==> config.mk <==
export PLATFORM = asap7
export DESIGN_NAME = hex_scan_ctrl_flat
export DESIGN_NICKNAME = d
export VERILOG_FILES = /design/src/rtl/hex_scan_pkg.sv /design/src/rtl/hex_scan_ctrl_if.sv /design/src/rtl/hex_scan_ctrl_hex_driver.sv /design/src/rtl/hex_scan_ctrl.sv /design/src/flat_wrapper.sv
export SDC_FILE = /design/constraint.sdc
export NUM_CORES = 1
export LEC_CHECK = 0
export BUFFER_PORTS_ARGS = -buffer_cell BUFx4_ASAP7_75t_R
export CAP_MARGIN = 10
export CORE_ASPECT_RATIO = 0.9
export CORE_MARGIN = 2
export CORE_UTILIZATION = 55
export CORNER = BC
export DETAILED_ROUTE_END_ITERATION = 12
export GPL_TIMING_DRIVEN = 1
export MAX_ROUTING_LAYER = M5
export PLACE_DENSITY = 0.83
export SLEW_MARGIN = 20
export SYNTH_ARGS = -nofsm -noshare
export SYNTH_HDL_FRONTEND = slang
export SYNTH_HIERARCHICAL = 1
export SYNTH_MINIMUM_KEEP_SIZE = 0
export SYNTH_SLANG_ARGS = --single-unit
==> constraint.sdc <==
# times in ps, capacitances in fF
create_clock -name Clk -period 450 [get_ports Clk]
set_clock_uncertainty 20 [all_clocks]
set_input_delay 22.5 -clock Clk [delete_from_list [all_inputs] [get_ports Clk]]
set_output_delay 22.5 -clock Clk [all_outputs]
set_load 10 [all_outputs]
==> src/rtl/hex_scan_pkg.sv <==
// rtl/hex_scan_pkg.sv - shared types, constants and leading-zero helper for hex_scan_ctrl
package hex_scan_pkg;

  typedef enum logic {
    BLANK = 1'b0,
    SHOW  = 1'b1
  } scan_state_t;

  localparam logic [7:0] SEG_OFF    = 8'hFF;
  localparam int         MAX_DIGITS = 8;

  // Bit i set means digit i is a leading zero: it and every digit above it
  // hold nibble 0 with no decimal point. Digit 0 is never flagged.
  function automatic logic [MAX_DIGITS-1:0] lz_mask(
    input logic [4*MAX_DIGITS-1:0] data,
    input logic [MAX_DIGITS-1:0]   dp,
    input int                      n
  );
    logic [MAX_DIGITS-1:0] m;
    logic                  zero_above;
    m          = '0;
    zero_above = 1'b1;
    for (int i = MAX_DIGITS - 1; i >= 1; i--) begin
      if (i < n) begin
        zero_above = zero_above && (data[4*i +: 4] == 4'h0) && !dp[i];
        m[i]       = zero_above;
      end
    end
    return m;
  endfunction

endpackage

==> src/rtl/hex_scan_ctrl_if.sv <==
// rtl/hex_scan_ctrl_if.sv - valid/ready write port carrying digits, dp and lz enable
// master: host driving wr_valid/wr_data/wr_dp/wr_lz_blank, sampling wr_ready
// slave:  controller accepting the write and driving wr_ready
interface hex_scan_ctrl_if #(
  parameter int NUM_DIGITS = 4
) ();

  logic                    wr_valid;
  logic                    wr_ready;
  logic [4*NUM_DIGITS-1:0] wr_data;
  logic [NUM_DIGITS-1:0]   wr_dp;
  logic                    wr_lz_blank;

  modport master (
    output wr_valid, wr_data, wr_dp, wr_lz_blank,
    input  wr_ready
  );

  modport slave (
    input  wr_valid, wr_data, wr_dp, wr_lz_blank,
    output wr_ready
  );

endinterface

==> src/rtl/hex_scan_ctrl_hex_driver.sv <==
// rtl/hex_scan_ctrl_hex_driver.sv - nibble to active-low seven-segment decoder
// nibble_i: hex digit, dp_i: decimal point (active-high)
// seg_o: active-low {dp, g, f, e, d, c, b, a}
module hex_driver (
  input  logic [3:0] nibble_i,
  input  logic       dp_i,
  output logic [7:0] seg_o
);

  logic [6:0] seg7;

  always_comb begin
    seg7 = 7'h7F;
    unique case (nibble_i)
      4'h0: seg7 = 7'h40;
      4'h1: seg7 = 7'h79;
      4'h2: seg7 = 7'h24;
      4'h3: seg7 = 7'h30;
      4'h4: seg7 = 7'h19;
      4'h5: seg7 = 7'h12;
      4'h6: seg7 = 7'h02;
      4'h7: seg7 = 7'h78;
      4'h8: seg7 = 7'h00;
      4'h9: seg7 = 7'h10;
      4'hA: seg7 = 7'h08;
      4'hB: seg7 = 7'h03;
      4'hC: seg7 = 7'h46;
      4'hD: seg7 = 7'h21;
      4'hE: seg7 = 7'h06;
      4'hF: seg7 = 7'h0E;
      default: seg7 = 7'h7F;
    endcase
  end

  assign seg_o = {~dp_i, seg7};

endmodule

==> src/rtl/hex_scan_ctrl.sv <==
// rtl/hex_scan_ctrl.sv - multiplexed seven-segment scanner with frame-aligned shadow commit
// Clk, Reset_n: clock and asynchronous active-low reset
// wr: write port (slave) into the shadow register
// seg_out: registered active-low segments, an_n: registered active-low anodes
// frame_tick: one-cycle pulse in the first cycle of each frame
module hex_scan_ctrl
  import hex_scan_pkg::*;
#(
  parameter int NUM_DIGITS   = 4,
  parameter int DWELL_CYCLES = 50000,
  parameter int BLANK_CYCLES = 500
) (
  input  logic                  Clk,
  input  logic                  Reset_n,
  hex_scan_ctrl_if.slave        wr,
  output logic [7:0]            seg_out,
  output logic [NUM_DIGITS-1:0] an_n,
  output logic                  frame_tick
);

  localparam int CNT_MAX = (DWELL_CYCLES > BLANK_CYCLES) ? DWELL_CYCLES : BLANK_CYCLES;
  localparam int CW      = $clog2(CNT_MAX + 1);
  localparam int IW      = (NUM_DIGITS > 1) ? $clog2(NUM_DIGITS) : 1;
  localparam int DW      = 4 * NUM_DIGITS;

  localparam logic [CW-1:0] DWELL_LAST  = CW'(DWELL_CYCLES - 1);
  localparam logic [CW-1:0] BLANK_LAST  = CW'((BLANK_CYCLES > 0) ? BLANK_CYCLES - 1 : 0);
  localparam logic [IW-1:0] IDX_LAST    = IW'(NUM_DIGITS - 1);
  localparam scan_state_t   RESET_STATE = (BLANK_CYCLES == 0) ? SHOW : BLANK;

  scan_state_t           state_q, state_d;
  logic [IW-1:0]         idx_q, idx_d;
  logic [CW-1:0]         cnt_q, cnt_d;
  logic                  frame_end;

  logic                  pending_q, pending_d;
  logic [DW-1:0]         shadow_data_q, shadow_data_d;
  logic [NUM_DIGITS-1:0] shadow_dp_q, shadow_dp_d;
  logic                  shadow_lz_q, shadow_lz_d;
  logic [DW-1:0]         active_data_q, active_data_d;
  logic [NUM_DIGITS-1:0] active_dp_q, active_dp_d;
  logic                  active_lz_q, active_lz_d;

  logic [7:0]            seg_q, seg_d;
  logic [NUM_DIGITS-1:0] an_n_q, an_n_d;
  logic                  frame_tick_q, frame_tick_d;

  logic                  accept;
  logic                  commit;
  logic [MAX_DIGITS-1:0] sup_mask;
  logic                  suppress;
  logic [3:0]            nib;
  logic                  dp_bit;
  logic [7:0]            drv_seg;

  // Scan sequencing: one counter serves both states and reloads on every dwell end.
  always_comb begin
    state_d   = state_q;
    idx_d     = idx_q;
    cnt_d     = cnt_q + 1'b1;
    frame_end = 1'b0;
    unique case (state_q)
      BLANK: begin
        if (cnt_q == BLANK_LAST) begin
          state_d = SHOW;
          cnt_d   = '0;
        end
      end
      SHOW: begin
        if (cnt_q == DWELL_LAST) begin
          cnt_d     = '0;
          frame_end = (idx_q == IDX_LAST);
          idx_d     = (idx_q == IDX_LAST) ? '0 : idx_q + 1'b1;
          state_d   = (BLANK_CYCLES == 0) ? SHOW : BLANK;
        end
      end
      default: begin
        state_d = RESET_STATE;
      end
    endcase
  end

  // A write can never coincide with a commit: accept needs pending clear, commit needs it set.
  always_comb begin
    accept        = wr.wr_valid && !pending_q;
    commit        = frame_end && pending_q;
    shadow_data_d = accept ? wr.wr_data     : shadow_data_q;
    shadow_dp_d   = accept ? wr.wr_dp       : shadow_dp_q;
    shadow_lz_d   = accept ? wr.wr_lz_blank : shadow_lz_q;
    pending_d     = accept || (pending_q && !frame_end);
    active_data_d = commit ? shadow_data_q  : active_data_q;
    active_dp_d   = commit ? shadow_dp_q    : active_dp_q;
    active_lz_d   = commit ? shadow_lz_q    : active_lz_q;
  end

  assign wr.wr_ready = ~pending_q;

  // Pins are computed from next-state values so they update on the same edge as
  // the state; this also makes a commit visible immediately when BLANK is absent.
  always_comb begin
    nib    = 4'h0;
    dp_bit = 1'b0;
    for (int i = 0; i < NUM_DIGITS; i++) begin
      if (idx_d == IW'(i)) begin
        nib    = active_data_d[4*i +: 4];
        dp_bit = active_dp_d[i];
      end
    end
  end

  hex_driver u_hex_driver (
    .nibble_i (nib),
    .dp_i     (dp_bit),
    .seg_o    (drv_seg)
  );

  always_comb begin
    sup_mask     = lz_mask(32'(active_data_d), 8'(active_dp_d), NUM_DIGITS);
    suppress     = active_lz_d && sup_mask[idx_d];
    an_n_d       = '1;
    seg_d        = SEG_OFF;
    frame_tick_d = frame_end;
    if (state_d == SHOW && !suppress) begin
      an_n_d = ~(NUM_DIGITS'(1) << idx_d);
      seg_d  = drv_seg;
    end
  end

  always_ff @(posedge Clk or negedge Reset_n) begin
    if (!Reset_n) begin
      state_q       <= RESET_STATE;
      idx_q         <= '0;
      cnt_q         <= '0;
      pending_q     <= 1'b0;
      shadow_data_q <= '0;
      shadow_dp_q   <= '0;
      shadow_lz_q   <= 1'b0;
      active_data_q <= '0;
      active_dp_q   <= '0;
      active_lz_q   <= 1'b0;
      seg_q         <= SEG_OFF;
      an_n_q        <= '1;
      frame_tick_q  <= 1'b0;
    end else begin
      state_q       <= state_d;
      idx_q         <= idx_d;
      cnt_q         <= cnt_d;
      pending_q     <= pending_d;
      shadow_data_q <= shadow_data_d;
      shadow_dp_q   <= shadow_dp_d;
      shadow_lz_q   <= shadow_lz_d;
      active_data_q <= active_data_d;
      active_dp_q   <= active_dp_d;
      active_lz_q   <= active_lz_d;
      seg_q         <= seg_d;
      an_n_q        <= an_n_d;
      frame_tick_q  <= frame_tick_d;
    end
  end

  assign seg_out    = seg_q;
  assign an_n       = an_n_q;
  assign frame_tick = frame_tick_q;

endmodule

==> src/flat_wrapper.sv <==
// flat-port wrapper written by rule: the top's interface ports become plain ports
module hex_scan_ctrl_flat import hex_scan_pkg::*;
#(
  parameter int NUM_DIGITS   = 4,
  parameter int DWELL_CYCLES = 50000,
  parameter int BLANK_CYCLES = 500
)
  (Clk, Reset_n, seg_out, an_n, frame_tick, wr_wr_valid, wr_wr_data, wr_wr_dp, wr_wr_lz_blank, wr_wr_ready);
  hex_scan_ctrl_if #(.NUM_DIGITS(NUM_DIGITS)) wr_i ();
  input  logic Clk;
  input  logic Reset_n;
  output logic [7:0] seg_out;
  output logic [NUM_DIGITS-1:0] an_n;
  output logic frame_tick;
  input wire logic [$bits(wr_i.wr_valid)-1:0] wr_wr_valid;
  input wire logic [$bits(wr_i.wr_data)-1:0] wr_wr_data;
  input wire logic [$bits(wr_i.wr_dp)-1:0] wr_wr_dp;
  input wire logic [$bits(wr_i.wr_lz_blank)-1:0] wr_wr_lz_blank;
  output wire logic [$bits(wr_i.wr_ready)-1:0] wr_wr_ready;
  assign wr_i.wr_valid = wr_wr_valid;
  assign wr_i.wr_data = wr_wr_data;
  assign wr_i.wr_dp = wr_wr_dp;
  assign wr_i.wr_lz_blank = wr_wr_lz_blank;
  assign wr_wr_ready = wr_i.wr_ready;
  hex_scan_ctrl #(.NUM_DIGITS(NUM_DIGITS), .DWELL_CYCLES(DWELL_CYCLES), .BLANK_CYCLES(BLANK_CYCLES)) u_core (.Clk(Clk), .Reset_n(Reset_n), .wr(wr_i), .seg_out(seg_out), .an_n(an_n), .frame_tick(frame_tick));
endmodule
==> impl_metrics.ini, run 1 <==
[status]
outcome = complete, no violations

[route]
first_pass_iters = 3
vias = 4056
vias_per_cell = 6.64
postRouteAntennaNets = 0
wire_per_inst_um = 1.78
drtIter0Drc = 97
wl_mm = 1.09
drc = 0

[min_path]
hold_start = wr_wr_valid
min_to = u_core/pending_q$_DFF_PN0_
hp-class = primary input to flop
holdPathStages = 4

[timing]
hold_viol_final = 0
hold_slack_ps = 5.40
fin_crit_ps = 409
relSlewSlack_pct = 63.2
fin_crit_sh_pct = 90.9
fin_setup_tns_ps = 0
clock.fmax_mhz = 2450
setup_viol = 0
tightest_slew_ps = 118
drv_slew = 0
rsz0062_at_grt = false

[clocking]
clock-sinks = 75
cts_resized = 0
tritoncts = done
cts_max_level = 3
cts_made_buffers = 9
cts-root-buf = BUFx4
clk_latency_ps = 46
clockBufferDepth = 2
cts_hold_buf = 68
cts_setup_buffers = 0
clkTransAtPathRegs_ps = 18

[synth]
syn_area_um2 = 56.7
netlist_instances = 364
yosys_warnings = 34
synth_seq_cells = 75
seq_area_frac_synth_pct = 50.2
synth_cell_types = 38
syn_area_per_cell_um2 = 0.156

[grt]
grt_max_degree = 50
grt_use_m2_pct = 15.5
grt_overflow = 0
grt_busiest_layer = M2
use_m4_pct = 1.98
grt_pass1_wl_mm = 1.78
grt_pass1_vias = 3756
grt_use_m3_pct = 13.6
grt_use_total_pct = 8.77

[floorplanning]
fp.dieW_um = 14.7
num_rows = 35
die_area_um2 = 200
fp.dieH_um = 13.6
pin_count = 38
core-area_um2 = 101
initial_core_util_pct = 56.4

[pwr]
powerDensity_mw_per_mm2 = 6240
peakVddDrop_mv = 3.11
fin_total_pwr_uw = 443
leakage_nw = 38.2

[critical_path]
slowest_delay_ps = 58
arrival_ps = 431
crit_start = u_core/cnt_q[0]$_DFF_PN0_
rr_endpoint = u_core/seg_out[0]$_DFF_PN1_
crit_slowest_cell = OR3x1
cp-start-kind = flop
r2r-start = u_core/cnt_q[0]$_DFF_PN0_
worst_setup_path_end_kind = flop
worstSetupPathType = flop to flop
reg2reg_slack_ps = 41
cp_cell_sequence = OR5x1 -> OR5x1 -> OR3x1 -> AND2x2 -> AOI21x1 -> AO211x2 -> INVx1 -> AND2x2 -> AO32x1 -> AO21x2 -> AO21x2
cp_max_fo = 18
required_ps = 472
reg2reg_depth = 11

[placement]
portBuffers = 37
gp_congestion = 0.619
placedCellCount = 529
hpwl_um = 723

[cells_and_area]
syn_to_final_growth_pct = 25.3
finalNetCount = 562
diodes = 0
finalNonFillerCells = 611
drive_above_1_share_pct = 38.1

[run]
drv_cap = 0
==> critical path: cells and delay by family, from the launching register on <==
kind	cells	cell delay, ps
buffers and inverters	1	14
AND/OR/NAND/NOR	5	209
flip-flops	1	54
AO/OA/AOI/OAI	5	105
==> state kept, by name, indices dropped and copies added, names as in the netlist <==
name,flops
u_core/active_data_q,16
u_core/cnt_q,16
u_core/shadow_data_q,16
u_core/seg_out,8
u_core/active_dp_q,4
u_core/an_n,4
u_core/shadow_dp_q,4
u_core/idx_q,2
u_core/active_lz_q,1
u_core/frame_tick,1
u_core/pending_q,1
u_core/shadow_lz_q,1
u_core/state_q,1
==> Yosys cell counts (all sizes together) <==
library cell	instances	area (µm²)
OR5	5	0.583
AO21	40	3.66
AND3	19	1.66
OAI21	10	1.17
NAND3	1	0.160
AO221	2	0.292
NAND2	15	1.31
NOR2	18	1.57
OR2	8	0.700
DFFASRHQN	75	28.4
AND5	3	0.350
OR4	9	0.919
BUF	17	1.76
AO31	1	0.233
XNOR2	3	0.481
MAJ	1	0.131
OA211	7	0.816
AO32	2	0.233
OA21	22	2.25
INV	37	1.71
TIEHI	1	0.0437
AO211	5	1.17
AOI21	16	1.87
AND4	2	0.204
OR3	12	1.05
AO22	8	1.06
NOR3	1	0.292
AND2	19	1.78
XOR2	5	0.802
==> power by group <==
group	leakage, nW	switching, mW	internal (mW)
sequential	8.34	0.0100	0.184
combinational	28.2	0.0245	0.0314
clock	1.64	0.0830	0.110
total	38.2	0.118	0.325
==> metrics by stage <==
step | instance area (µm²) | util, % | setup WS [ps]
final | 71.0 | 70.6 | 41.2
after global routing | 71.0 | 70.6 | 33.0
after CTS | 71.0 | 70.6 | 44.0
after detailed placement | 64.1 | 63.8 | 47.1
after global placement | 64.1 | 63.8 | 52.0
after floorplan | 59.9 | - | 69.1
==> cell usage in the layout (no fill, tap or decap), types with 15 or more instances in the layout <==
cell and count:
INVx1 35, OA21x2 22, BUFx4 46, BUFx2 69, AND2x2 17, AO21x1 29, AND3x1 19, NAND2x1 15
NOR2x1 18, AOI21x1 16, DFFASRHQNx1 75, TIEHIx1 75
==> cells by family (layout without fill, tap and decap cells) <==
kind of cell,after synthesis,after routing,share of synthesized area (%)
flops,75,75,50.2
xor+xnor,8,8,2.26
compound gates,113,113,22.5
simple gates,112,112,18.7
other cells,1,75,0.0772
fa+ha+maj,1,1,0.231
buf+inv,54,157,6.12
==> cell type report <==
type,count,area [µm²]
Fill cell,494,29.5
Sequential cell,75,28.4
Multi-Input combinational cell,234,24.7
Timing Repair Buffer,106,8.88
Tie cell,75,3.28
Tap cell,70,2.04
Clock buffer,14,1.92
Inverter,37,1.71
==> per-layer routing <==
layer  part of all wire (%)  wire [µm]
M6                        0          0
M3                       50        545
M4                      9.3        101
M5                      2.2         24
M2                       38        416
M7                        0          0
==> how the worst max path moves through the flow <==
stage	to	slack, ps	cells past startpoint
floorplan	u_core/seg_out[0]$_DFF_PN1_	69	15
global placement	u_core/seg_out[0]$_DFF_PN1_	52	11
detailed placement	u_core/seg_out[0]$_DFF_PN1_	47	11
CTS	u_core/seg_out[0]$_DFF_PN1_	44	11
global route	u_core/seg_out[0]$_DFF_PN1_	33	11
finish	u_core/seg_out[0]$_DFF_PN1_	41	11
Note: power is estimated with default switching activity, not from simulation.
==> run 2, diff against run 1 <==
- CORE_ASPECT_RATIO: 0.9 -> 1.5
- CORE_UTILIZATION: 55 -> 60
- PLACE_DENSITY: 0.83 -> 0.89
==> run 2 against run 1 <==
  * Hold slack improved by 0.84 ps
  * Via count increased by 2.1%
  * Clock power fell by 9%
  * Global-route usage rose by 1.4 points
  * Power shrank 4.0%
  * Die area decreased by 5.3%
  * Critical endpoint unchanged
==> impl_metrics.ini, run 2 (same netlist as run 1, synthesis figures left out) <==
[cells_and_area]
reg_top3 = u_core/active_data_q: 16 flops, u_core/cnt_q: 16 flops, u_core/shadow_data_q: 16 flops
seq_area_um2 = 28.4
finalNetCount = 562
stdcell_area_um2 = 71.2
fin_util_pct = 77.8
layout_common_cells = 75 x DFFASRHQNx1, 75 x TIEHIx1, 68 x BUFx2
drive_above_1_share_pct = 38.2
syn_to_final_growth_pct = 25.7
multi_input_area_um2 = 24.7
diodes = 0
fillers = 372

[critical_path]
cp_max_fo = 18
cp-start-kind = flop
worst_setup_path_end_kind = flop
rr_endpoint = u_core/seg_out[0]$_DFF_PN1_
cp_cell_sequence = OR5x1 -> OR5x1 -> OR3x1 -> AND2x2 -> AOI21x1 -> AO211x2 -> INVx1 -> AND2x2 -> AO32x1 -> AO21x2 -> AO21x2
required_ps = 473
arrival_ps = 437
crit_slowest_cell = OR5x1
crit_start = u_core/cnt_q[0]$_DFF_PN0_
endpoint = u_core/seg_out[0]$_DFF_PN1_
r2r-start = u_core/cnt_q[0]$_DFF_PN0_
worstSetupPathType = flop to flop
slowest_delay_ps = 56
reg2reg_slack_ps = 35
reg2reg_depth = 11

[grt]
grt_overflow = 0
grt_pass1_wl_mm = 1.90
grt_use_total_pct = 10.2
grt_pass1_vias = 3925
grt_max_degree = 55

[floorplanning]
fp.dieW_um = 11.9
pin_count = 38
core-area_um2 = 91.5
initial_core_util_pct = 61.9
num_rows = 43
die_area_um2 = 190
fp.dieH_um = 15.9

[placement]
hpwl_um = 739
portBuffers = 37
place_area_um2 = 64.5
gp_congestion = 0.604

[run]
drv_cap = 0

[route]
dr_wl_m4_um = 107
drtIter0Drc = 172
postRouteAntennaNets = 0
vias_per_cell = 6.60
m3_length_um = 659
wl_mm = 1.16
wire_per_inst_um = 1.85
first_pass_iters = 4
wl_m2_um = 361
vias = 4143
drc = 0

[clocking]
clkTransAtPathRegs_ps = 18
clock-sinks = 75
cts-root-buf = BUFx4
cts_setup_buffers = 0
cts_max_level = 3
clockBufferDepth = 2
clk_latency_ps = 47
cts_made_buffers = 9
tritoncts = done

[pwr]
peakVddDrop_mv = 2.65
powerDensity_mw_per_mm2 = 5970
leakage_nw = 37.8

[timing]
drv_slew = 0
fin_crit_sh_pct = 92.1
tightest_slew_ps = 141
clock.fmax_mhz = 2410
rsz0062_at_grt = false
fin_crit_ps = 415
fin_setup_tns_ps = 0
relSlewSlack_pct = 55.9
setup_viol = 0
hold_viol_final = 0

[min_path]
hp-class = primary input to flop

[status]
outcome = complete, no violations
[run 2: area by class of cell]
class	instances	share of cell area [%]
clock buffers	12	2.11
clock inverters	3	0.348
inverters	37	2.39
multi-input cells	234	34.7
flip-flops and latches	75	39.9
well taps	86	3.52
tie cells	75	4.60
repair buffers	106	12.4
[run 2: critical path, delay by kind of cell (launching register included)]
family / cells / cell delay, ps
compound gates: 5 / 106
simple gates: 5 / 208
flops: 1 / 54
buf+inv: 1 / 14
[run 2: worst min-delay path by stage]
stage                         startpoint                         end  slack, ps  cells after the start
4_1_cts                      wr_wr_valid  u_core/pending_q$_DFF_PN0_          3                      4
3_5_place_dp   u_core/cnt_q[0]$_DFF_PN0_   u_core/cnt_q[0]$_DFF_PN0_         23                      0
6_report                     wr_wr_valid  u_core/pending_q$_DFF_PN0_          6                      4
2_1_floorplan                    Reset_n    u_core/an_n[0]$_DFF_PN1_        -23                      0
5_1_grt                      wr_wr_valid  u_core/pending_q$_DFF_PN0_          4                      4
3_3_place_gp   u_core/cnt_q[0]$_DFF_PN0_   u_core/cnt_q[0]$_DFF_PN0_         21                      0
[run 2: metal layers]
metal	vias up	GRT usage (%)	part of all wire, %
M7	-	-	0
M4	35	2.65	9.2
M5	0	2.30	3.0
M2	2307	14.7	31
M6	0	-	0
M1	1533	-	-
M3	268	17.9	57
[run 2: report_power, final]
| group | switching [mW] | total [mW] | internal [mW] |
|---|---|---|---|
| logic | 0.0250 | 0.0564 | 0.0314 |
| registers | 0.0103 | 0.194 | 0.184 |
| clock network | 0.0885 | 0.175 | 0.0865 |
| total | 0.124 | 0.425 | 0.301 |
[run 2: stage by stage]
step / instances / power [mW] / setup WS (ps) / hold WS [ps]
floorplan: 438 / 0.219 / 69.1 / -23.3
global placement: 545 / 0.233 / 51.5 / 21.0
detailed placement: 545 / 0.234 / 45.2 / 22.5
CTS: 628 / 0.422 / 41.1 / 3.06
global route: 628 / 0.436 / 29.7 / 3.74
finish: 628 / 0.425 / 35.5 / 6.24
[run 2: repair_timing]
action / CTS / global route
resized for setup: 0 / 0
hold endpoints to repair: 87 / 0
hold buffers: 68 / 0
==> run 3, diff against run 2 <==
- CAP_MARGIN: 10 -> 30
- clock period: 450 -> 515 ps (I/O delays scaled with it)
==> run 3 against run 2 <==
  * Utilization down 0.33 points
  * Critical path depth stayed put
  * Clock-buffer cell count increased by 2
  * Highest routed layer unchanged
  * Cell area fell by 0.43%
  * Critical endpoint unchanged
  * Via count is 3.3% lower
  * Die area is the same
  * Critical path type unchanged
  * Non-clock buffer count shrank 6
  * Power fell by 11%
  * Flip-flop and latch count did not move
  * Maximum frequency fell by 5.8%
  * Sequential share of layout area rose by 0.17 points
  * Cell count is 0.80% lower
==> impl_metrics.ini, run 3 (same netlist as run 1, synthesis figures left out) <==
[status]
outcome = complete, no violations

[clocking]
cts_hold_buf = 62
clockBufferDepth = 2
clk_latency_ps = 48
tritoncts = done
clock-sinks = 75
clkTransAtPathRegs_ps = 18
cts_setup_buffers = 0
cts-root-buf = BUFx4
cts_max_level = 3
cts_resized = 0
cts_made_buffers = 9

[floorplanning]
pin_count = 38
num_rows = 43
core-area_um2 = 91.5
die_area_um2 = 190
fp.dieW_um = 11.9
fp.dieH_um = 15.9
initial_core_util_pct = 61.9

[critical_path]
rr_endpoint = u_core/seg_out[0]$_DFF_PN1_
reg2reg_depth = 11
worstSetupPathType = flop to flop
cp_cell_sequence = OR5x1 -> OR5x1 -> OAI21x1 -> AND3x1 -> AO22x1 -> AO211x2 -> INVx1 -> AND2x2 -> AO32x1 -> AO21x2 -> AO21x2
slowest_delay_ps = 87
cp_max_fo = 24
cp-start-kind = flop
crit_slowest_cell = OR5x1
r2r-start = u_core/cnt_q[0]$_DFF_PN0_
required_ps = 538
reg2reg_slack_ps = 75
arrival_ps = 463
worst_setup_path_end_kind = flop

[pwr]
leakage_nw = 37.6
p_seq_share_pct = 44.7
p_comb_share_pct = 12.7
peakVddDrop_mv = 2.47
switching_share_pct = 28.5
p_int_uw = 271
switching_power_uw = 108
power.share.clock_pct = 42.7
powerDensity_mw_per_mm2 = 5340

[min_path]
hold_start = wr_wr_valid
min_to = u_core/shadow_data_q[1]$_DFFE_PN0P_
hp-class = primary input to flop
holdPathStages = 4

[grt]
grt_overflow = 0
grt_max_degree = 74
grt_use_m3_pct = 15.9
grt_use_total_pct = 9.21
grt_busiest_layer = M3
grt_pass1_wl_mm = 1.73
use_m4_pct = 2.07
grt_use_m2_pct = 13.7
grt_pass1_vias = 3756

[timing]
fin_crit_ps = 440
tightest_slew_ps = 220
fin_setup_tns_ps = 0
clock.fmax_mhz = 2270
fin_crit_sh_pct = 85.4
relSlewSlack_pct = 31.3
drv_slew = 0
setup_viol = 0
hold_viol_final = 0
rsz0062_at_grt = false

[route]
wire_per_inst_um = 1.74
wl_mm = 1.09
drtIter0Drc = 80
postRouteAntennaNets = 0
vias_per_cell = 6.43
drc = 0
vias = 4005
first_pass_iters = 4

[cells_and_area]
drive_above_1_share_pct = 37.6
syn_to_final_growth_pct = 25.1
diodes = 0
layout_common_cells = 75 x DFFASRHQNx1, 75 x TIEHIx1, 65 x BUFx2
fin_util_pct = 77.5
reg_top3 = u_core/active_data_q: 16 flops, u_core/cnt_q: 16 flops, u_core/shadow_data_q: 16 flops
finalNetCount = 556

[placement]
hpwl_um = 721
portBuffers = 37
gp_congestion = 0.588

[run]
drv_cap = 0
run 3: changes by cell type in the layout (fill, tap and decap cells not counted):
cell    before  now
BUFx12       1    2
BUFx2       68   65
BUFx3        1    0
BUFx8        2    1
INVx3        2    0
INVx4        0    1
run 3: per-layer routing:
metal  routed length [µm]  vias up
M1                      -     1522
M2                    344     2218
M3                    611      241
M4                     99       24
M5                     31        0
M6                      0        0
M7                      0        -
run 3: area by class of cell:
class	instances	area, µm²
flip-flops and latches	75	28.4
multi-input cells	234	24.7
fillers	385	20.6
repair buffers	100	8.37
tie cells	75	3.28
well taps	86	2.51
clock buffers	14	1.71
inverters	37	1.71
clock inverters	2	0.190
run 3: worst max path at each step:
stage	from	endpoint	slack, ps	depth (start not counted)
2_1_floorplan	u_core/pending_q$_DFF_PN0_	u_core/seg_out[0]$_DFF_PN1_	134	15
3_3_place_gp	u_core/cnt_q[0]$_DFF_PN0_	u_core/seg_out[0]$_DFF_PN1_	92	11
3_5_place_dp	u_core/cnt_q[0]$_DFF_PN0_	u_core/seg_out[0]$_DFF_PN1_	84	11
4_1_cts	u_core/cnt_q[0]$_DFF_PN0_	u_core/seg_out[0]$_DFF_PN1_	80	11
5_1_grt	u_core/cnt_q[0]$_DFF_PN0_	u_core/seg_out[0]$_DFF_PN1_	62	11
6_report	u_core/cnt_q[0]$_DFF_PN0_	u_core/seg_out[0]$_DFF_PN1_	75	11
run 3: worst max-delay path: cells and delay by family (launching register included):
family	cells	cell delay [ps]
AO/OA/AOI/OAI	6	148
buffers and inverters	1	14
flip-flops	1	56
AND/OR/NAND/NOR	4	192
run 3: per-stage QoR:
stage | worst slack, ps | hold WS, ps | power (mW) | area (µm²) | instances
after floorplan | 134 | -20.0 | 0.191 | 59.9 | 438
final | 75.0 | 3.69 | 0.379 | 70.9 | 623
after CTS | 79.8 | 0.236 | 0.376 | 70.9 | 622
after global placement | 92.2 | 21.1 | 0.204 | 64.4 | 544
after global routing | 61.8 | 2.89 | 0.387 | 70.9 | 623
after detailed placement | 84.1 | 25.1 | 0.205 | 64.4 | 544
run 3: power by group through the flow:
stage | clock (mW) | sequential [mW] | combinational [mW]
finish | 0.162 | 0.169 | 0.0479
global route | 0.167 | 0.169 | 0.0500
CTS | 0.161 | 0.169 | 0.0456
detailed placement | 0 | 0.173 | 0.0314
global placement | 0 | 0.173 | 0.0309
floorplan | 0 | 0.172 | 0.0195
